--- src/rtl/load_store_unit.sv ---
// load_store_unit
//
// Memory-access stage that sits after the ALU. It takes the effective
// address, the load/store opcode and the store data. It then runs a
// request/grant/response handshake with data memory and returns the
// extended load result for writeback. Byte order is little-endian.
//
// Misaligned halfword/word accesses and illegal opcodes finish
// immediately with a single done pulse and never touch memory. All
// outputs are registered.
//
// Ports:
//   clk, rst_n            rising-edge clock, asynchronous active-low reset
//   start                 memory op presented (sampled only in IDLE)
//   opcode                MIPS opcode (LB/LH/LW/LBU/LHU/SB/SH/SW)
//   addr                  effective address
//   wdata                 store data (rt)
//   busy                  access outstanding; pipeline holds while high
//   done                  one-cycle completion pulse
//   misaligned            valid with done; access was aborted
//   rdata                 extended load result, updated on load completion only
//   mem_req/we/addr/be/wdata  request to data memory, held until mem_gnt
//   mem_gnt               request accepted
//   mem_rvalid, mem_rdata load response (sampled only while waiting)
module load_store_unit #(
  parameter int ADDR_W = 32
) (
  input  logic              clk,
  input  logic              rst_n,
  input  logic              start,
  input  logic [5:0]        opcode,
  input  logic [ADDR_W-1:0] addr,
  input  logic [31:0]       wdata,
  output logic              busy,
  output logic              done,
  output logic              misaligned,
  output logic [31:0]       rdata,
  output logic              mem_req,
  output logic              mem_we,
  output logic [ADDR_W-1:0] mem_addr,
  output logic [3:0]        mem_be,
  output logic [31:0]       mem_wdata,
  input  logic              mem_gnt,
  input  logic              mem_rvalid,
  input  logic [31:0]       mem_rdata
);

  typedef enum logic [1:0] {IDLE, REQ, WAIT} state_t;

  typedef enum logic [1:0] {SZ_BYTE, SZ_HALF, SZ_WORD} size_t;

  state_t      state;
  size_t       size_q;
  logic        unsigned_q;
  logic [1:0]  off_q;

  // Opcode decode of the incoming request
  logic        dec_legal;
  logic        dec_load;
  logic        dec_unsigned;
  size_t       dec_size;
  logic        dec_misaligned;
  logic [3:0]  dec_be;
  logic [31:0] dec_wdata;

  always_comb begin
    dec_legal    = 1'b1;
    dec_load     = 1'b1;
    dec_unsigned = 1'b0;
    dec_size     = SZ_WORD;
    case (opcode)
      6'h20: dec_size = SZ_BYTE;
      6'h21: dec_size = SZ_HALF;
      6'h23: dec_size = SZ_WORD;
      6'h24: begin dec_size = SZ_BYTE; dec_unsigned = 1'b1; end
      6'h25: begin dec_size = SZ_HALF; dec_unsigned = 1'b1; end
      6'h28: begin dec_size = SZ_BYTE; dec_load = 1'b0; end
      6'h29: begin dec_size = SZ_HALF; dec_load = 1'b0; end
      6'h2B: begin dec_size = SZ_WORD; dec_load = 1'b0; end
      default: dec_legal = 1'b0;
    endcase
  end

  // Alignment check, byte enables and store-lane replication.
  // Loads drive the same enable pattern as stores.
  always_comb begin
    dec_misaligned = 1'b0;
    dec_be         = 4'b1111;
    dec_wdata      = wdata;
    case (dec_size)
      SZ_BYTE: begin
        dec_be    = 4'b0001 << addr[1:0];
        dec_wdata = {4{wdata[7:0]}};
      end
      SZ_HALF: begin
        dec_misaligned = addr[0];
        dec_be         = addr[1] ? 4'b1100 : 4'b0011;
        dec_wdata      = {2{wdata[15:0]}};
      end
      default: begin
        dec_misaligned = (addr[1:0] != 2'b00);
        dec_be         = 4'b1111;
        dec_wdata      = wdata;
      end
    endcase
  end

  // Load extraction. Shifting the word right by 8*offset puts the
  // addressed byte or half in the low bits. Halves are always 2-aligned
  // here, so one shifter covers both sizes.
  logic [31:0] shifted;
  logic [31:0] load_val;

  always_comb begin
    shifted  = mem_rdata >> {off_q, 3'b000};
    load_val = mem_rdata;
    case (size_q)
      SZ_BYTE: load_val = unsigned_q ? {24'h0, shifted[7:0]}
                                     : {{24{shifted[7]}}, shifted[7:0]};
      SZ_HALF: load_val = unsigned_q ? {16'h0, shifted[15:0]}
                                     : {{16{shifted[15]}}, shifted[15:0]};
      default: load_val = mem_rdata;
    endcase
  end

  // Main control FSM. busy mirrors the next state so that it is high
  // exactly while the FSM is outside IDLE. done defaults low, which makes
  // it a one-cycle pulse.
  always_ff @(posedge clk or negedge rst_n) begin
    if (!rst_n) begin
      state      <= IDLE;
      size_q     <= SZ_BYTE;
      unsigned_q <= 1'b0;
      off_q      <= 2'b00;
      busy       <= 1'b0;
      done       <= 1'b0;
      misaligned <= 1'b0;
      rdata      <= 32'h0;
      mem_req    <= 1'b0;
      mem_we     <= 1'b0;
      mem_addr   <= '0;
      mem_be     <= 4'b0000;
      mem_wdata  <= 32'h0;
    end else begin
      done <= 1'b0;
      case (state)
        IDLE: begin
          if (start) begin
            if (!dec_legal) begin
              done       <= 1'b1;
              misaligned <= 1'b0;
            end else if (dec_misaligned) begin
              done       <= 1'b1;
              misaligned <= 1'b1;
            end else begin
              misaligned <= 1'b0;
              size_q     <= dec_size;
              unsigned_q <= dec_unsigned;
              off_q      <= addr[1:0];
              mem_req    <= 1'b1;
              mem_we     <= ~dec_load;
              mem_addr   <= {addr[ADDR_W-1:2], 2'b00};
              mem_be     <= dec_be;
              mem_wdata  <= dec_wdata;
              busy       <= 1'b1;
              state      <= REQ;
            end
          end
        end
        REQ: begin
          if (mem_gnt) begin
            mem_req <= 1'b0;
            if (mem_we) begin
              done  <= 1'b1;
              busy  <= 1'b0;
              state <= IDLE;
            end else begin
              state <= WAIT;
            end
          end
        end
        WAIT: begin
          if (mem_rvalid) begin
            rdata <= load_val;
            done  <= 1'b1;
            busy  <= 1'b0;
            state <= IDLE;
          end
        end
        default: begin
          busy    <= 1'b0;
          mem_req <= 1'b0;
          state   <= IDLE;
        end
      endcase
    end
  end

endmodule

--- config.mk ---
export PLATFORM = asap7
export DESIGN_NAME = load_store_unit
export DESIGN_NICKNAME = d
export VERILOG_FILES = /design/src/rtl/load_store_unit.sv
export SDC_FILE = /design/constraint.sdc
export NUM_CORES = 1
export LEC_CHECK = 0
export BUFFER_PORTS_ARGS = -buffer_cell BUFx2_ASAP7_75t_R
export CAP_MARGIN = 0
export CORE_UTILIZATION = 48
export CORNER = BC
export DETAILED_ROUTE_END_ITERATION = 10
export PLACE_DENSITY_LB_ADDON = 0.15
export REMOVE_ABC_BUFFERS = 1
export SYNTH_ARGS = -nofsm -noshare
export SYNTH_HDL_FRONTEND = slang
export SYNTH_SLANG_ARGS = --single-unit
--- constraint.sdc ---
# times in ps, capacitances in fF
create_clock -name clk -period 206 [get_ports clk]
set_input_delay 41.2 -clock clk [delete_from_list [all_inputs] [get_ports clk]]
set_output_delay 41.2 -clock clk [all_outputs]
set_load 2 [all_outputs]
=== Yosys cells after proc, flatten, opt, wreduce, memory -nomap -nowiden ===
Cells that the tools add are included.

* Flip-flop bits (word level): 110
* Bits of input ports: 107
* Word-level logic and storage cells: 84
* Output and inout port bits: 105

* Multiplexer cells: 34
* Shift-type cells: 2
* Reduce and logical (&&, ||, !) cells: 15
* Equality and inequality tests: 18
* Bitwise logic cells: 2

{| class="wikitable"
|+ Operators by type and width
! operator !! number
|-
| 32-bit case mux with 2 select lines || 2
|-
| 32-bit two-way mux || 2
|-
| 6-bit == test, second input constant || 8
|-
| 32-bit by 5-bit >> shifter with 16-bit output || 1
|-
| 1-bit two-way mux || 16
|-
| 2-bit two-way mux || 6
|-
| 2-bit != test, second input constant || 6
|-
| 5-bit AND reduction || 2
|-
| 1-bit case mux with 3 select lines || 3
|-
| 3-bit OR reduction || 3
|-
| 4-bit case mux with 2 select lines || 1
|-
| 8-bit OR reduction || 1
|-
| 2-bit by 1-bit == test with 1-bit output, second input constant || 3
|-
| 2-bit zero test || 3
|-
| 2-bit case mux with 3 select lines || 1
|-
| 6-bit AND reduction || 1
|-
| 4-bit two-way mux || 1
|-
| 2-bit case mux with 2 select lines || 1
|-
| 2-bit AND reduction || 2
|-
| 4-bit AND reduction || 1
|-
| 1-bit by 2-bit << shifter with 4-bit output, first input constant || 1
|-
| 2-bit == test, second input constant || 1
|-
| 1-bit NOT || 2
|-
| 1-bit case mux with 2 select lines || 1
|-
| 2 further kinds || 2
|}

=== Depth between registers and ports, before layout ===
Gate-level depths: netlist of the first run.

* Word-level depth: 9
* Mapped depth: 8

=== Worst setup path before layout of the first run ===
Ideal clock, no wire load.

* Kind: register to register
* Start: register off_q[1]
* End: register rdata[16]
* Period minus slack after synthesis: 202.2 ps
* Data required time: 190.5 ps
* Library setup time: 15.5 ps
* Data arrival time: 186.7 ps
* Setup slack: 3.8 ps
* Stages on the path, launching flop included: 7
* Path through: DFFASRHQNx1 INVx1 OA211x2 OA21x2 OA31x2 BUFx6f AOI22x1

* Longest elaborated chain between the ends: 3
* Elaborated cells on any way between the ends: 4
* Those cells by class: shift: 1; mux: 3

{| class="wikitable"
|+ RTL lines
! what !! line !! text
|-
| start: declaration || 55 || <nowiki>logic [1:0] off_q;</nowiki>
|-
| start signal: assignment || 159 || <nowiki>off_q <= addr[1:0];</nowiki>
|-
| 32-bit by 5-bit >> shifter with 16-bit output * || 115 || <nowiki>shifted = mem_rdata >> {off_q, 3'b000};</nowiki>
|-
| 32-bit two-way mux (on tied branches) || 120, 118 ||
|-
| 32-bit case mux with 2 select lines * || 117 || <nowiki>case (size_q)</nowiki>
|-
| end signal: assignment || 184 || <nowiki>rdata <= load_val;</nowiki>
|-
| end: declaration || 37 || <nowiki>output logic [31:0] rdata,</nowiki>
|}

Every way passes the cells marked *; elsewhere a longest branch is shown, timed or not.
A chain may end at the register's enable or synchronous reset.

=== Worst setup path after layout of the first run ===
* Start: register off_q[0]
* End: register rdata[20]

The elaborated chain is that of the path after synthesis.

==> results of run 1 <==
final cells by class:
cell class,count,share of cell area (%)
repair buffers,264,17.9
clock inverters,5,0.566
well taps,100,2.46
flip-flops and latches,110,35.2
clock buffers,11,1.12
tie cells,112,4.13
multi-input cells,385,33.4
inverters,142,5.24
worst max-delay path by stage:
| stage | startpoint | cells past startpoint | to |
|---|---|---|---|
| global placement | opcode[3] | 8 | mem_wdata[31]$_DFFE_PN0P_ |
| global route | off_q[0]$_DFFE_PN0P_ | 7 | rdata[18]$_DFFE_PN0P_ |
| detailed placement | opcode[3] | 8 | mem_wdata[31]$_DFFE_PN0P_ |
| finish | off_q[0]$_DFFE_PN0P_ | 7 | rdata[20]$_DFFE_PN0P_ |
| floorplan | opcode[0] | 5 | mem_wdata[24]$_DFFE_PN0P_ |
| CTS | off_q[0]$_DFFE_PN0P_ | 7 | rdata[29]$_DFFE_PN0P_ |
cells by family (layout without fill, tap and decap cells):
group,Yosys count,count (layout),synth area share (%)
AOI/OAI and AO/OA,205,205,25.3
buffers and inverters,191,422,11.6
and+or+nand+nor,180,180,17.6
DFF,110,110,45.3
other,2,112,0.0951
registers in the layout, indices dropped and copies added, names as in the netlist, 2 cells and up:
name,count
mem_addr,30
mem_be,4
mem_wdata,32
off_q,2
rdata,32
size_q,2
state,2
metrics by stage:
step	cell area, um2	hold slack (ps)	TNS (ps)
2_1_floorplan	92.3	24.3	-22060
6_report	119	5.42	0
3_5_place_dp	116	38.6	-92.9
4_1_cts	118	3.35	0
5_1_grt	119	0.933	0
3_3_place_gp	116	38.3	-109
per-layer routing:
layer  routed length, um  track usage [%]  part of all wire (%)  vias to the layer above
M3                  1100             22.3                    48                      569
M2                   780             24.2                    34                     4092
M7                     0                0                     0                        -
M1                     -                -                     -                     2838
M5                   142             4.33                   6.2                        0
M4                   287             4.12                    12                      124
M6                     0                0                     0                        0
power groups by stage:
stage / registers [mW] / clock network, mW / logic (mW)
2_1_floorplan: 1.07 / 0 / 0.667
3_3_place_gp: 1.05 / 0 / 1.09
3_5_place_dp: 1.06 / 0 / 1.10
4_1_cts: 1.03 / 0.468 / 1.10
5_1_grt: 1.04 / 0.492 / 1.15
6_report: 1.03 / 0.465 / 1.10
worst max-delay path, cell delays in order (launching register included):
cell and delay, ps:
DFFASRHQNx1 46, BUFx6f 17, BUFx6f 19, AND2x4 22
AOI221x1 16, OA31x2 27, BUFx6f 19, AOI22x1 11
repair_timing:
action | CTS | global route
endpoints found under the hold margin | 9 | 0
pin swaps | 1 | 0
gates resized for setup | 0 | 1
hold buffers | 1 | 0
setup endpoints to repair | 11 | 3
setup buffers | 4 | 0
placed cells by master, fill, tap and decap left out, types with 2 or more instances in the layout:
master and instances:
INVx5 2, TIELOx1 2, INVx1 142, DFFASRHQNx1 110, BUFx4 9, AO21x1 53
OA211x2 25, AOI22x1 17, OR2x2 2, AND2x2 27, AO221x2 6, TIEHIx1 110
NAND3x1 2, NAND2x1 55, AND4x1 16, AND3x1 58, OA22x2 7, OA31x2 2
OA21x2 14, BUFx3 34, NOR2x1 3, AO22x1 18, BUFx6f 20, AOI221x1 2
INVx3 2, AOI21x1 21, OR3x1 11, AO21x2 37, BUFx2 210
==> qor.yml, run 1 <==
worst_hold_path:
  worstHoldEndpoint: "mem_wdata[25]$_DFFE_PN0P_"
  min_path_cells: 2
  min_path_type: "in -> reg"
  hp-start: "wdata[25]"
floorplanning:
  core-area_um2: 186
  die_x_um: 15.8
  die_area_um2: 251
  io_pins: 212
  row_count: 50
  start_util_pct: 49.5
  die_h_um: 15.8
setup_path:
  worstPathArrival_ps: 233
  timing.rr.start: "off_q[0]$_DFFE_PN0P_"
  reg2reg_slack_ps: 9
  r2r_end: "rdata[20]$_DFFE_PN0P_"
  critPathMaxFanout: 18
  end_kind: "flop"
  reg2reg_depth: 7
  critical_path_required_ps: 243
  cp-start-kind: "flop"
  crit_type: "reg -> reg"
route:
  route.vias.total: 7623
  ant_nets: 0
  firstDrtPassIters: 4
  avgViaCountPerCell: 6.75
  drc_errors: 0
  drt-initial-drc-count: 110
  routedWlPerCell_um: 2.04
  routed_wl_um: 2310
timing:
  rsz0062_at_grt: "false"
  slew_viol_final: 0
  fin_crit_ps: 197
  worst_pin_slew_ps: 91.1
  finalClockSkew_ps: 3.64
  setup_ws_ps: 9.39
  slew_headroom_pct: 71.5
  hold_violations: 0
  clock.fmax_mhz: 5090
  fin_crit_sh_pct: 95.4
  setup_viol: 0
power_and_ir_drop:
  leakage_nw: 63.2
  seq_power_share_pct: 39.7
  ir_worst_vdd_mv: 6.56
  p_comb_share_pct: 42.4
  total_power_mw: 2.60
  clkPwrFrac_pct: 17.9
  cellPowerDensity_mw_per_mm2: 21900
  p_int_mw: 1.67
  p_switching_mw: 0.929
  switching_share_pct: 35.7
clock_network:
  clk_latency_ps: 51
  htree_levels: 3
  clock_path_buffers: 2
  cts_sinks: 110
  root_buffer: "BUFx4"
  numCtsBuffers: 9
  cts_tree: "done"
  clkTransAtPathRegs_ps: 23
synth:
  synth.avg_cell_area_um2: 0.134
  async_reset_ff_share_pct: 100
  yosysMostFrequentCell: "INVx1"
  seq_area_frac_synth_pct: 45.3
  netlist.area_leader.share_pct: 45.3
  synth-seq-cells: 110
  synth_common_cells: "INVx1 (142), DFFASRHQNx1 (110), AND3x1 (58)"
  synth_top_area_cell: "DFFASRHQNx1"
  yosysWarnings: 1
  synth_area_leaders: "DFFASRHQNx1 (45%), INVx1 (6.8%), AND3x1 (5.5%)"
  netlist_area_um2: 92.0
  syn_inst: 688
  synth_cell_types: 34
  ys.flop_type: "DFFASRHQNx1"
placed_design:
  place_congestion: 0.588
  placed_cells_incl_taps: 1108
  dp_hpwl_um: 1770
  io_buffers: 209
  pre_cts_ws_ps: -3.85
global_routing:
  grt-ovfl-total: 0
  grt_pass1_wl_um: 3580
  grt_start_max_net_pins: 27
  grt_usage_pct: 11.2
  grt_pass1_vias: 7168
cells_and_area:
  drive_above_1_share_pct: 39.5
  area_growth_pct: 28.9
  insertedDiodeCount: 0
  utilization_pct: 63.8
  ff_latch_area_um2: 41.7
  final_cells: 1129
  multi_input_area_um2: 39.6
  nets: 1131
  fillers: 1134
outcome:
  status: "finished clean"
flow_run:
  max-cap-violations: 0
No activity file was read; power rests on OpenSTA's default activity.
==> run 2, diff against run 1 <==
--- a/config.mk
+++ b/config.mk
@@ -10,7 +10,9 @@
 export CORE_UTILIZATION = 48
 export CORNER = BC
 export DETAILED_ROUTE_END_ITERATION = 10
+export GPL_TIMING_DRIVEN = 1
 export PLACE_DENSITY_LB_ADDON = 0.15
+export RECOVER_POWER = 25
 export REMOVE_ABC_BUFFERS = 1
 export SYNTH_ARGS = -nofsm -noshare
 export SYNTH_HDL_FRONTEND = slang
==> run 2 against run 1 <==
  * Clock power barely moved
  * Total power hardly changed
  * Largest cell class unchanged
  * Sequential power barely moved
  * Die area unchanged
  * Clock skew about the same
  * Critical path depth unchanged
  * Critical endpoint unchanged
==> qor.yml, run 2 (synthesis gave the netlist of run 1 again) <==
clock_network:
  clk_latency_ps: 51  # about the same
  clock_path_buffers: 2  # unchanged
  htree_levels: 3  # unchanged
  cts_tree: "done"
  numCtsBuffers: 9  # unchanged
  clkTransAtPathRegs_ps: 23  # about the same
  cts_sinks: 110  # unchanged
  root_buffer: "BUFx4"
timing:
  fin_crit_ps: 196  # -0.147 ps
  setup_viol: 0  # unchanged
  slew_headroom_pct: 71.6  # about the same
  hold_violations: 0  # unchanged
  slew_viol_final: 0  # unchanged
  tns_ps: 0  # unchanged
  fin_crit_sh_pct: 95.4  # about the same
  worst_pin_slew_ps: 91.0  # -0.0540 ps
  rsz0062_at_grt: "false"
  setup_ws_ps: 9.54  # +0.147 ps
  clock.fmax_mhz: 5090  # about the same
  finalClockSkew_ps: 3.61  # -0.0260 ps
route:
  avgViaCountPerCell: 6.74  # -0.17%
  wl_m2_um: 782  # +0.26%
  firstDrtPassIters: 4  # unchanged
  routed_wl_um: 2300  # about the same
  ant_nets: 0  # unchanged
  drc_errors: 0  # unchanged
  wl_m3_um: 1090  # -0.73%
  route.vias.total: 7610  # -0.17%
  routedWlPerCell_um: 2.04  # about the same
  dr_wl_m4_um: 292  # +1.7%
  drt-initial-drc-count: 127  # +15%
setup_path:
  crit_start: "off_q[0]$_DFFE_PN0P_"
  end_kind: "flop"
  cpPeakStageDelay_ps: 46  # about the same
  path_common_cell: "BUFx6f"
  cp-endpoint: "rdata[20]$_DFFE_PN0P_"
  reg2reg_slack_ps: 10  # about the same
  critical_path_required_ps: 243  # about the same
  cp-start-kind: "flop"
  timing.rr.start: "off_q[0]$_DFFE_PN0P_"
  reg2reg_depth: 7  # unchanged
  crit_type: "reg -> reg"
  r2r_end: "rdata[20]$_DFFE_PN0P_"
  critPathMaxFanout: 18  # unchanged
  cp_cell_sequence: "BUFx6f > BUFx6f > AND2x4 > AOI221x1 > OA31x2 > BUFx6f > AOI22x1"
  worstPathArrival_ps: 233  # about the same
  cp_slowest_cell: "DFFASRHQNx1"
global_routing:
  grt_pass1_vias: 7168  # unchanged
  grt-ovfl-total: 0  # unchanged
  grt_start_max_net_pins: 27  # unchanged
  grt_usage_pct: 11.2  # unchanged
  grt_pass1_wl_um: 3580  # unchanged
placed_design:
  dp_hpwl_um: 1770  # unchanged
  place_congestion: 0.588  # unchanged
  pre_cts_ws_ps: -3.85  # unchanged
  io_buffers: 209  # unchanged
floorplanning:
  die_area_um2: 251  # unchanged
  die_x_um: 15.8  # unchanged
  core-area_um2: 186  # unchanged
  start_util_pct: 49.5  # unchanged
  die_h_um: 15.8  # unchanged
  row_count: 50  # unchanged
  io_pins: 212  # unchanged
cells_and_area:
  area_growth_pct: 28.7
  reg_top3: "mem_wdata x32, rdata x32, mem_addr x30"
  utilization_pct: 63.7  # -0.10 points
  mostFrequentLayoutCell: "BUFx2"
  fillers: 1141  # +0.62%
  final_cell_mix: "BUFx2 (215), INVx1 (142), DFFASRHQNx1 (110), TIEHIx1 (110), AND3x1 (58)"
  insertedDiodeCount: 0  # unchanged
  drive_above_1_share_pct: 39.5  # unchanged
  nets: 1131  # unchanged
power_and_ir_drop:
  leakage_nw: 63.0  # -0.38%
  ir_worst_vdd_mv: 6.54  # -0.29%
  cellPowerDensity_mw_per_mm2: 22000  # about the same
  total_power_mw: 2.60  # about the same
flow_run:
  max-cap-violations: 0  # unchanged
outcome:
  status: "finished clean"
worst_hold_path:
  min_path_type: "in -> reg"
[run 2: cell types whose count changed in the layout (fill, tap and decap cells not counted)]
cell / previous run / this run
BUFx6f: 20 / 18
BUFx3: 34 / 31
BUFx2: 210 / 215
[run 2: cell type report]
type	instances	area [um2]	share of cell area, %
Tap cell	100	2.92	2.46
Sequential cell	110	41.7	35.2
Multi-Input combinational cell	385	39.6	33.5
Clock buffer	11	1.33	1.12
Tie cell	112	4.90	4.14
Timing Repair Buffer	264	21.0	17.8
Clock inverter	5	0.671	0.567
Inverter	142	6.21	5.25
[run 2: metal layers]
metal  vias up  part of all wire [%]  global-route usage, %
M1        2838                     -                      -
M2        4069                    34                   24.2
M3         579                    47                   22.3
M4         124                    13                   4.12
M5           0                   6.2                   4.33
M6           0                     0                      0
M7           -                     0                      0
[run 2: worst max-delay path: cells and delay by family, from the launching register on]
kind / cells / cell delay, ps
buffers and inverters: 3 / 56
AO/OA/AOI/OAI: 3 / 54
AND/OR/NAND/NOR: 1 / 22
flip-flops: 1 / 46
[run 2: where the power goes]
group | total, mW | switching, mW | internal [mW]
registers | 1.03 | 0.0912 | 0.942
clock network | 0.466 | 0.287 | 0.178
logic | 1.10 | 0.550 | 0.549
[run 2: repair_timing]
item / CTS / global route
pin swaps: 1 / 0
resized for setup: 0 / 1
setup endpoints to repair: 11 / 3
endpoints found under the hold margin: 9 / 0
hold buffers: 1 / 0
setup buffers: 4 / 0
[run 2: worst min path at each step]
stage | start | end | slack [ps] | depth (start not counted)
after floorplan | rst_n | busy$_DFFE_PN0P_ | 24 | 0
after global placement | rdata[23]$_DFFE_PN0P_ | rdata[23]$_DFFE_PN0P_ | 38 | 1
after detailed placement | rdata[30]$_DFFE_PN0P_ | rdata[30]$_DFFE_PN0P_ | 39 | 1
after CTS | mem_rdata[16] | rdata[16]$_DFFE_PN0P_ | 3 | 3
after global routing | mem_rdata[22] | rdata[22]$_DFFE_PN0P_ | 0.9 | 3
final | wdata[25] | mem_wdata[25]$_DFFE_PN0P_ | 5 | 2
[run 2: per-stage QoR]
stage	cells	hold slack (ps)	instance area (um2)
after floorplan	749	24.3	92.3
after global placement	1108	38.3	116
after detailed placement	1108	38.6	116
after CTS	1129	3.35	118
after global routing	1129	0.933	118
final	1129	5.41	118
==> run 3, diff against run 2 <==
--- a/config.mk
+++ b/config.mk
@@ -7,10 +7,12 @@
 export LEC_CHECK = 0
 export BUFFER_PORTS_ARGS = -buffer_cell BUFx2_ASAP7_75t_R
 export CAP_MARGIN = 0
+export CORE_MARGIN = 0.5
 export CORE_UTILIZATION = 48
 export CORNER = BC
 export DETAILED_ROUTE_END_ITERATION = 10
 export GPL_TIMING_DRIVEN = 1
+export HOLD_SLACK_MARGIN = 6.0
 export PLACE_DENSITY_LB_ADDON = 0.15
 export RECOVER_POWER = 25
 export REMOVE_ABC_BUFFERS = 1
==> run 3 against run 2 <==
  * Critical path depth unchanged
  * Critical path type unchanged
  * Clock skew up 0.49 ps
  * Largest power group unchanged
  * Critical endpoint is now mem_wdata[26]$_DFFE_PN0P_
  * Largest cell class unchanged
  * Flip-flop and latch count unchanged
  * Non-clock buffer count up 41
  * Die area down 12%
==> qor.yml, run 3 (synthesis gave the netlist of run 1 again) <==
outcome:
  status: "finished clean"
timing:
  worst_pin_slew_ps: 250  # +159 ps
  finalClockSkew_ps: 4.11  # +0.495 ps
  clock.fmax_mhz: 4960  # -2.5%
  slew_viol_final: 0  # unchanged
  setup_viol: 0  # unchanged
  hold_violations: 0  # unchanged
  fin_crit_ps: 201  # +4.99 ps
  rsz0062_at_grt: "true"
  hold_ws_ps: 6.65  # +1.23 ps
  fin_crit_sh_pct: 97.8  # +2.4 points
  slew_headroom_pct: 21.9  # -50 points
placed_design:
  io_buffers: 209  # unchanged
  dp_hpwl_um: 1550  # -12%
  place_congestion: 0.574  # -2.5%
  placed_cells_incl_taps: 1099  # -0.81%
clock_network:
  clock_path_buffers: 2  # unchanged
  clk_latency_ps: 51  # about the same
  htree_levels: 3  # unchanged
  cts_sinks: 110  # unchanged
  numCtsBuffers: 9  # unchanged
  clkTransAtPathRegs_ps: 30  # +7 ps
  root_buffer: "BUFx4"
  cts_tree: "done"
power_and_ir_drop:
  ir_worst_vdd_mv: 5.33  # -19%
  leakage_nw: 65.9  # +4.7%
  cellPowerDensity_mw_per_mm2: 21300  # -3.2%
cells_and_area:
  ff_latch_area_um2: 41.7  # unchanged
  mostFrequentLayoutCell: "BUFx2"
  nets: 1172  # +3.6%
  drive_above_1_share_pct: 41.9  # +2.4 points
  final_cells: 1172  # +3.8%
  area_growth_pct: 32.8
  final_cell_mix: "BUFx2 (256), INVx1 (142), DFFASRHQNx1 (110), TIEHIx1 (110), AND3x1 (58)"
  insertedDiodeCount: 0  # unchanged
  multi_input_area_um2: 39.8  # +0.44%
  reg_top3: "mem_wdata x32, rdata x32, mem_addr x30"
  fillers: 1128  # -1.1%
route:
  routed_wl_um: 2190  # -5.0%
  drt-initial-drc-count: 176  # +39%
  routedWlPerCell_um: 1.87  # -8.5%
  dr_wl_m4_um: 267  # -8.6%
  ant_nets: 0  # unchanged
  avgViaCountPerCell: 6.65  # -1.4%
  wl_m2_um: 768  # -1.8%
  route.vias.total: 7790  # +2.4%
  drc_errors: 0  # unchanged
  firstDrtPassIters: 4  # unchanged
  wl_m3_um: 1040  # -4.1%
worst_hold_path:
  min_path_type: "in -> reg"
setup_path:
  critical_path_required_ps: 244  # +2 ps
  worstPathArrival_ps: 240  # +7 ps
  crit_type: "reg -> reg"
  cp-start-kind: "flop"
  cp_slowest_cell: "DFFASRHQNx1"
  cp_cell_sequence: "AND3x4 > NAND3x2 > AOI21x1 > NAND2x2 > BUFx6f > BUFx12f > AO221x2"
  cpPeakStageDelay_ps: 50  # +4 ps
  end_kind: "flop"
  critPathMaxFanout: 6  # -12
floorplanning:
  die_h_um: 14.8  # -6.3%
  start_util_pct: 48.5  # -0.97 points
  core-area_um2: 190  # +2.0%
  die_area_um2: 220  # -12%
  row_count: 51  # +2.0%
  io_pins: 212  # unchanged
  die_x_um: 14.8  # -6.3%
flow_run:
  max-cap-violations: 0  # unchanged
global_routing:
  grt_start_max_net_pins: 64  # +140%
  grtUsagem2_pct: 27.0  # +2.8 points
  grt-busiest-layer: "M2"
  gr-usage-m4_pct: 3.55  # -0.57 points
  grt_usage_pct: 11.7  # +0.55 points
  grt_pass1_wl_um: 3390  # -5.4%
  grt_util_m3_pct: 22.7  # +0.36 points
  grt_pass1_vias: 7074  # -1.3%
  grt-ovfl-total: 0  # unchanged
[run 3: critical path: cells and delay by family (launching register included)]
kind	cells	cell delay [ps]
AO/OA/AOI/OAI	2	43
buffers and inverters	2	31
flip-flops	1	50
AND/OR/NAND/NOR	3	60
[run 3: through the flow]
step           power (mW)  area [um2]  TNS [ps]  setup WS, ps  util [%]
6_report             2.60         122         0          4.55      64.4
3_5_place_dp         2.13         115      -261         -9.61      60.6
4_1_cts              2.59         119         0          4.47      62.8
2_1_floorplan        1.74        92.3    -22060          -279         -
3_3_place_gp         2.13         115      -216         -8.43      60.6
5_1_grt              2.68         122     -26.7         -3.32      64.4
[run 3: area by class of cell]
type                    count  share of cell area (%)
flip-flops and latches    110                    34.1
multi-input cells         385                    32.6
repair buffers            305                    19.8
inverters                 142                    5.09
tie cells                 112                    4.01
well taps                 102                    2.44
clock inverters             6                    1.00
clock buffers              10                   0.943
[run 3: path summary, 6_finish.rpt]
check                           cells past startpoint  slack [ps]                   endpoint             startpoint
worst max register to register                      7           5  mem_wdata[26]$_DFFE_PN0P_   state[1]$_DFFE_PN0P_
max in group asynchronous                           4          87   mem_addr[10]$_DFFE_PN0P_                  rst_n
worst min register to register                      1          39      rdata[18]$_DFFE_PN0P_  rdata[18]$_DFFE_PN0P_
worst min-delay path                                3           7    mem_addr[2]$_DFFE_PN0P_                addr[2]
min in group asynchronous                           4          16             done$_DFF_PN0_                  rst_n
worst max-delay path                                7           5  mem_wdata[26]$_DFFE_PN0P_   state[1]$_DFFE_PN0P_
[run 3: repair_timing]
action	4_1_cts	5_1_grt
endpoints found under the hold margin	28	20
hold buffers	25	20
setup endpoints to repair	0	46
setup buffers	0	8
resized for setup	0	10
[run 3: report_power, final]
group | switching (mW) | total (mW) | internal [mW]
combinational | 0.546 | 1.10 | 0.555
sequential | 0.0909 | 1.03 | 0.944
clock | 0.297 | 0.460 | 0.163
total | 0.934 | 2.60 | 1.66
[run 3: layer usage]
metal  vias to the layer above  share of wire, %
M6                           2                 0
M5                           2               4.9
M1                        2919                 -
M4                         135                12
M7                           -             0.046
M3                         581                48
M2                        4151                35
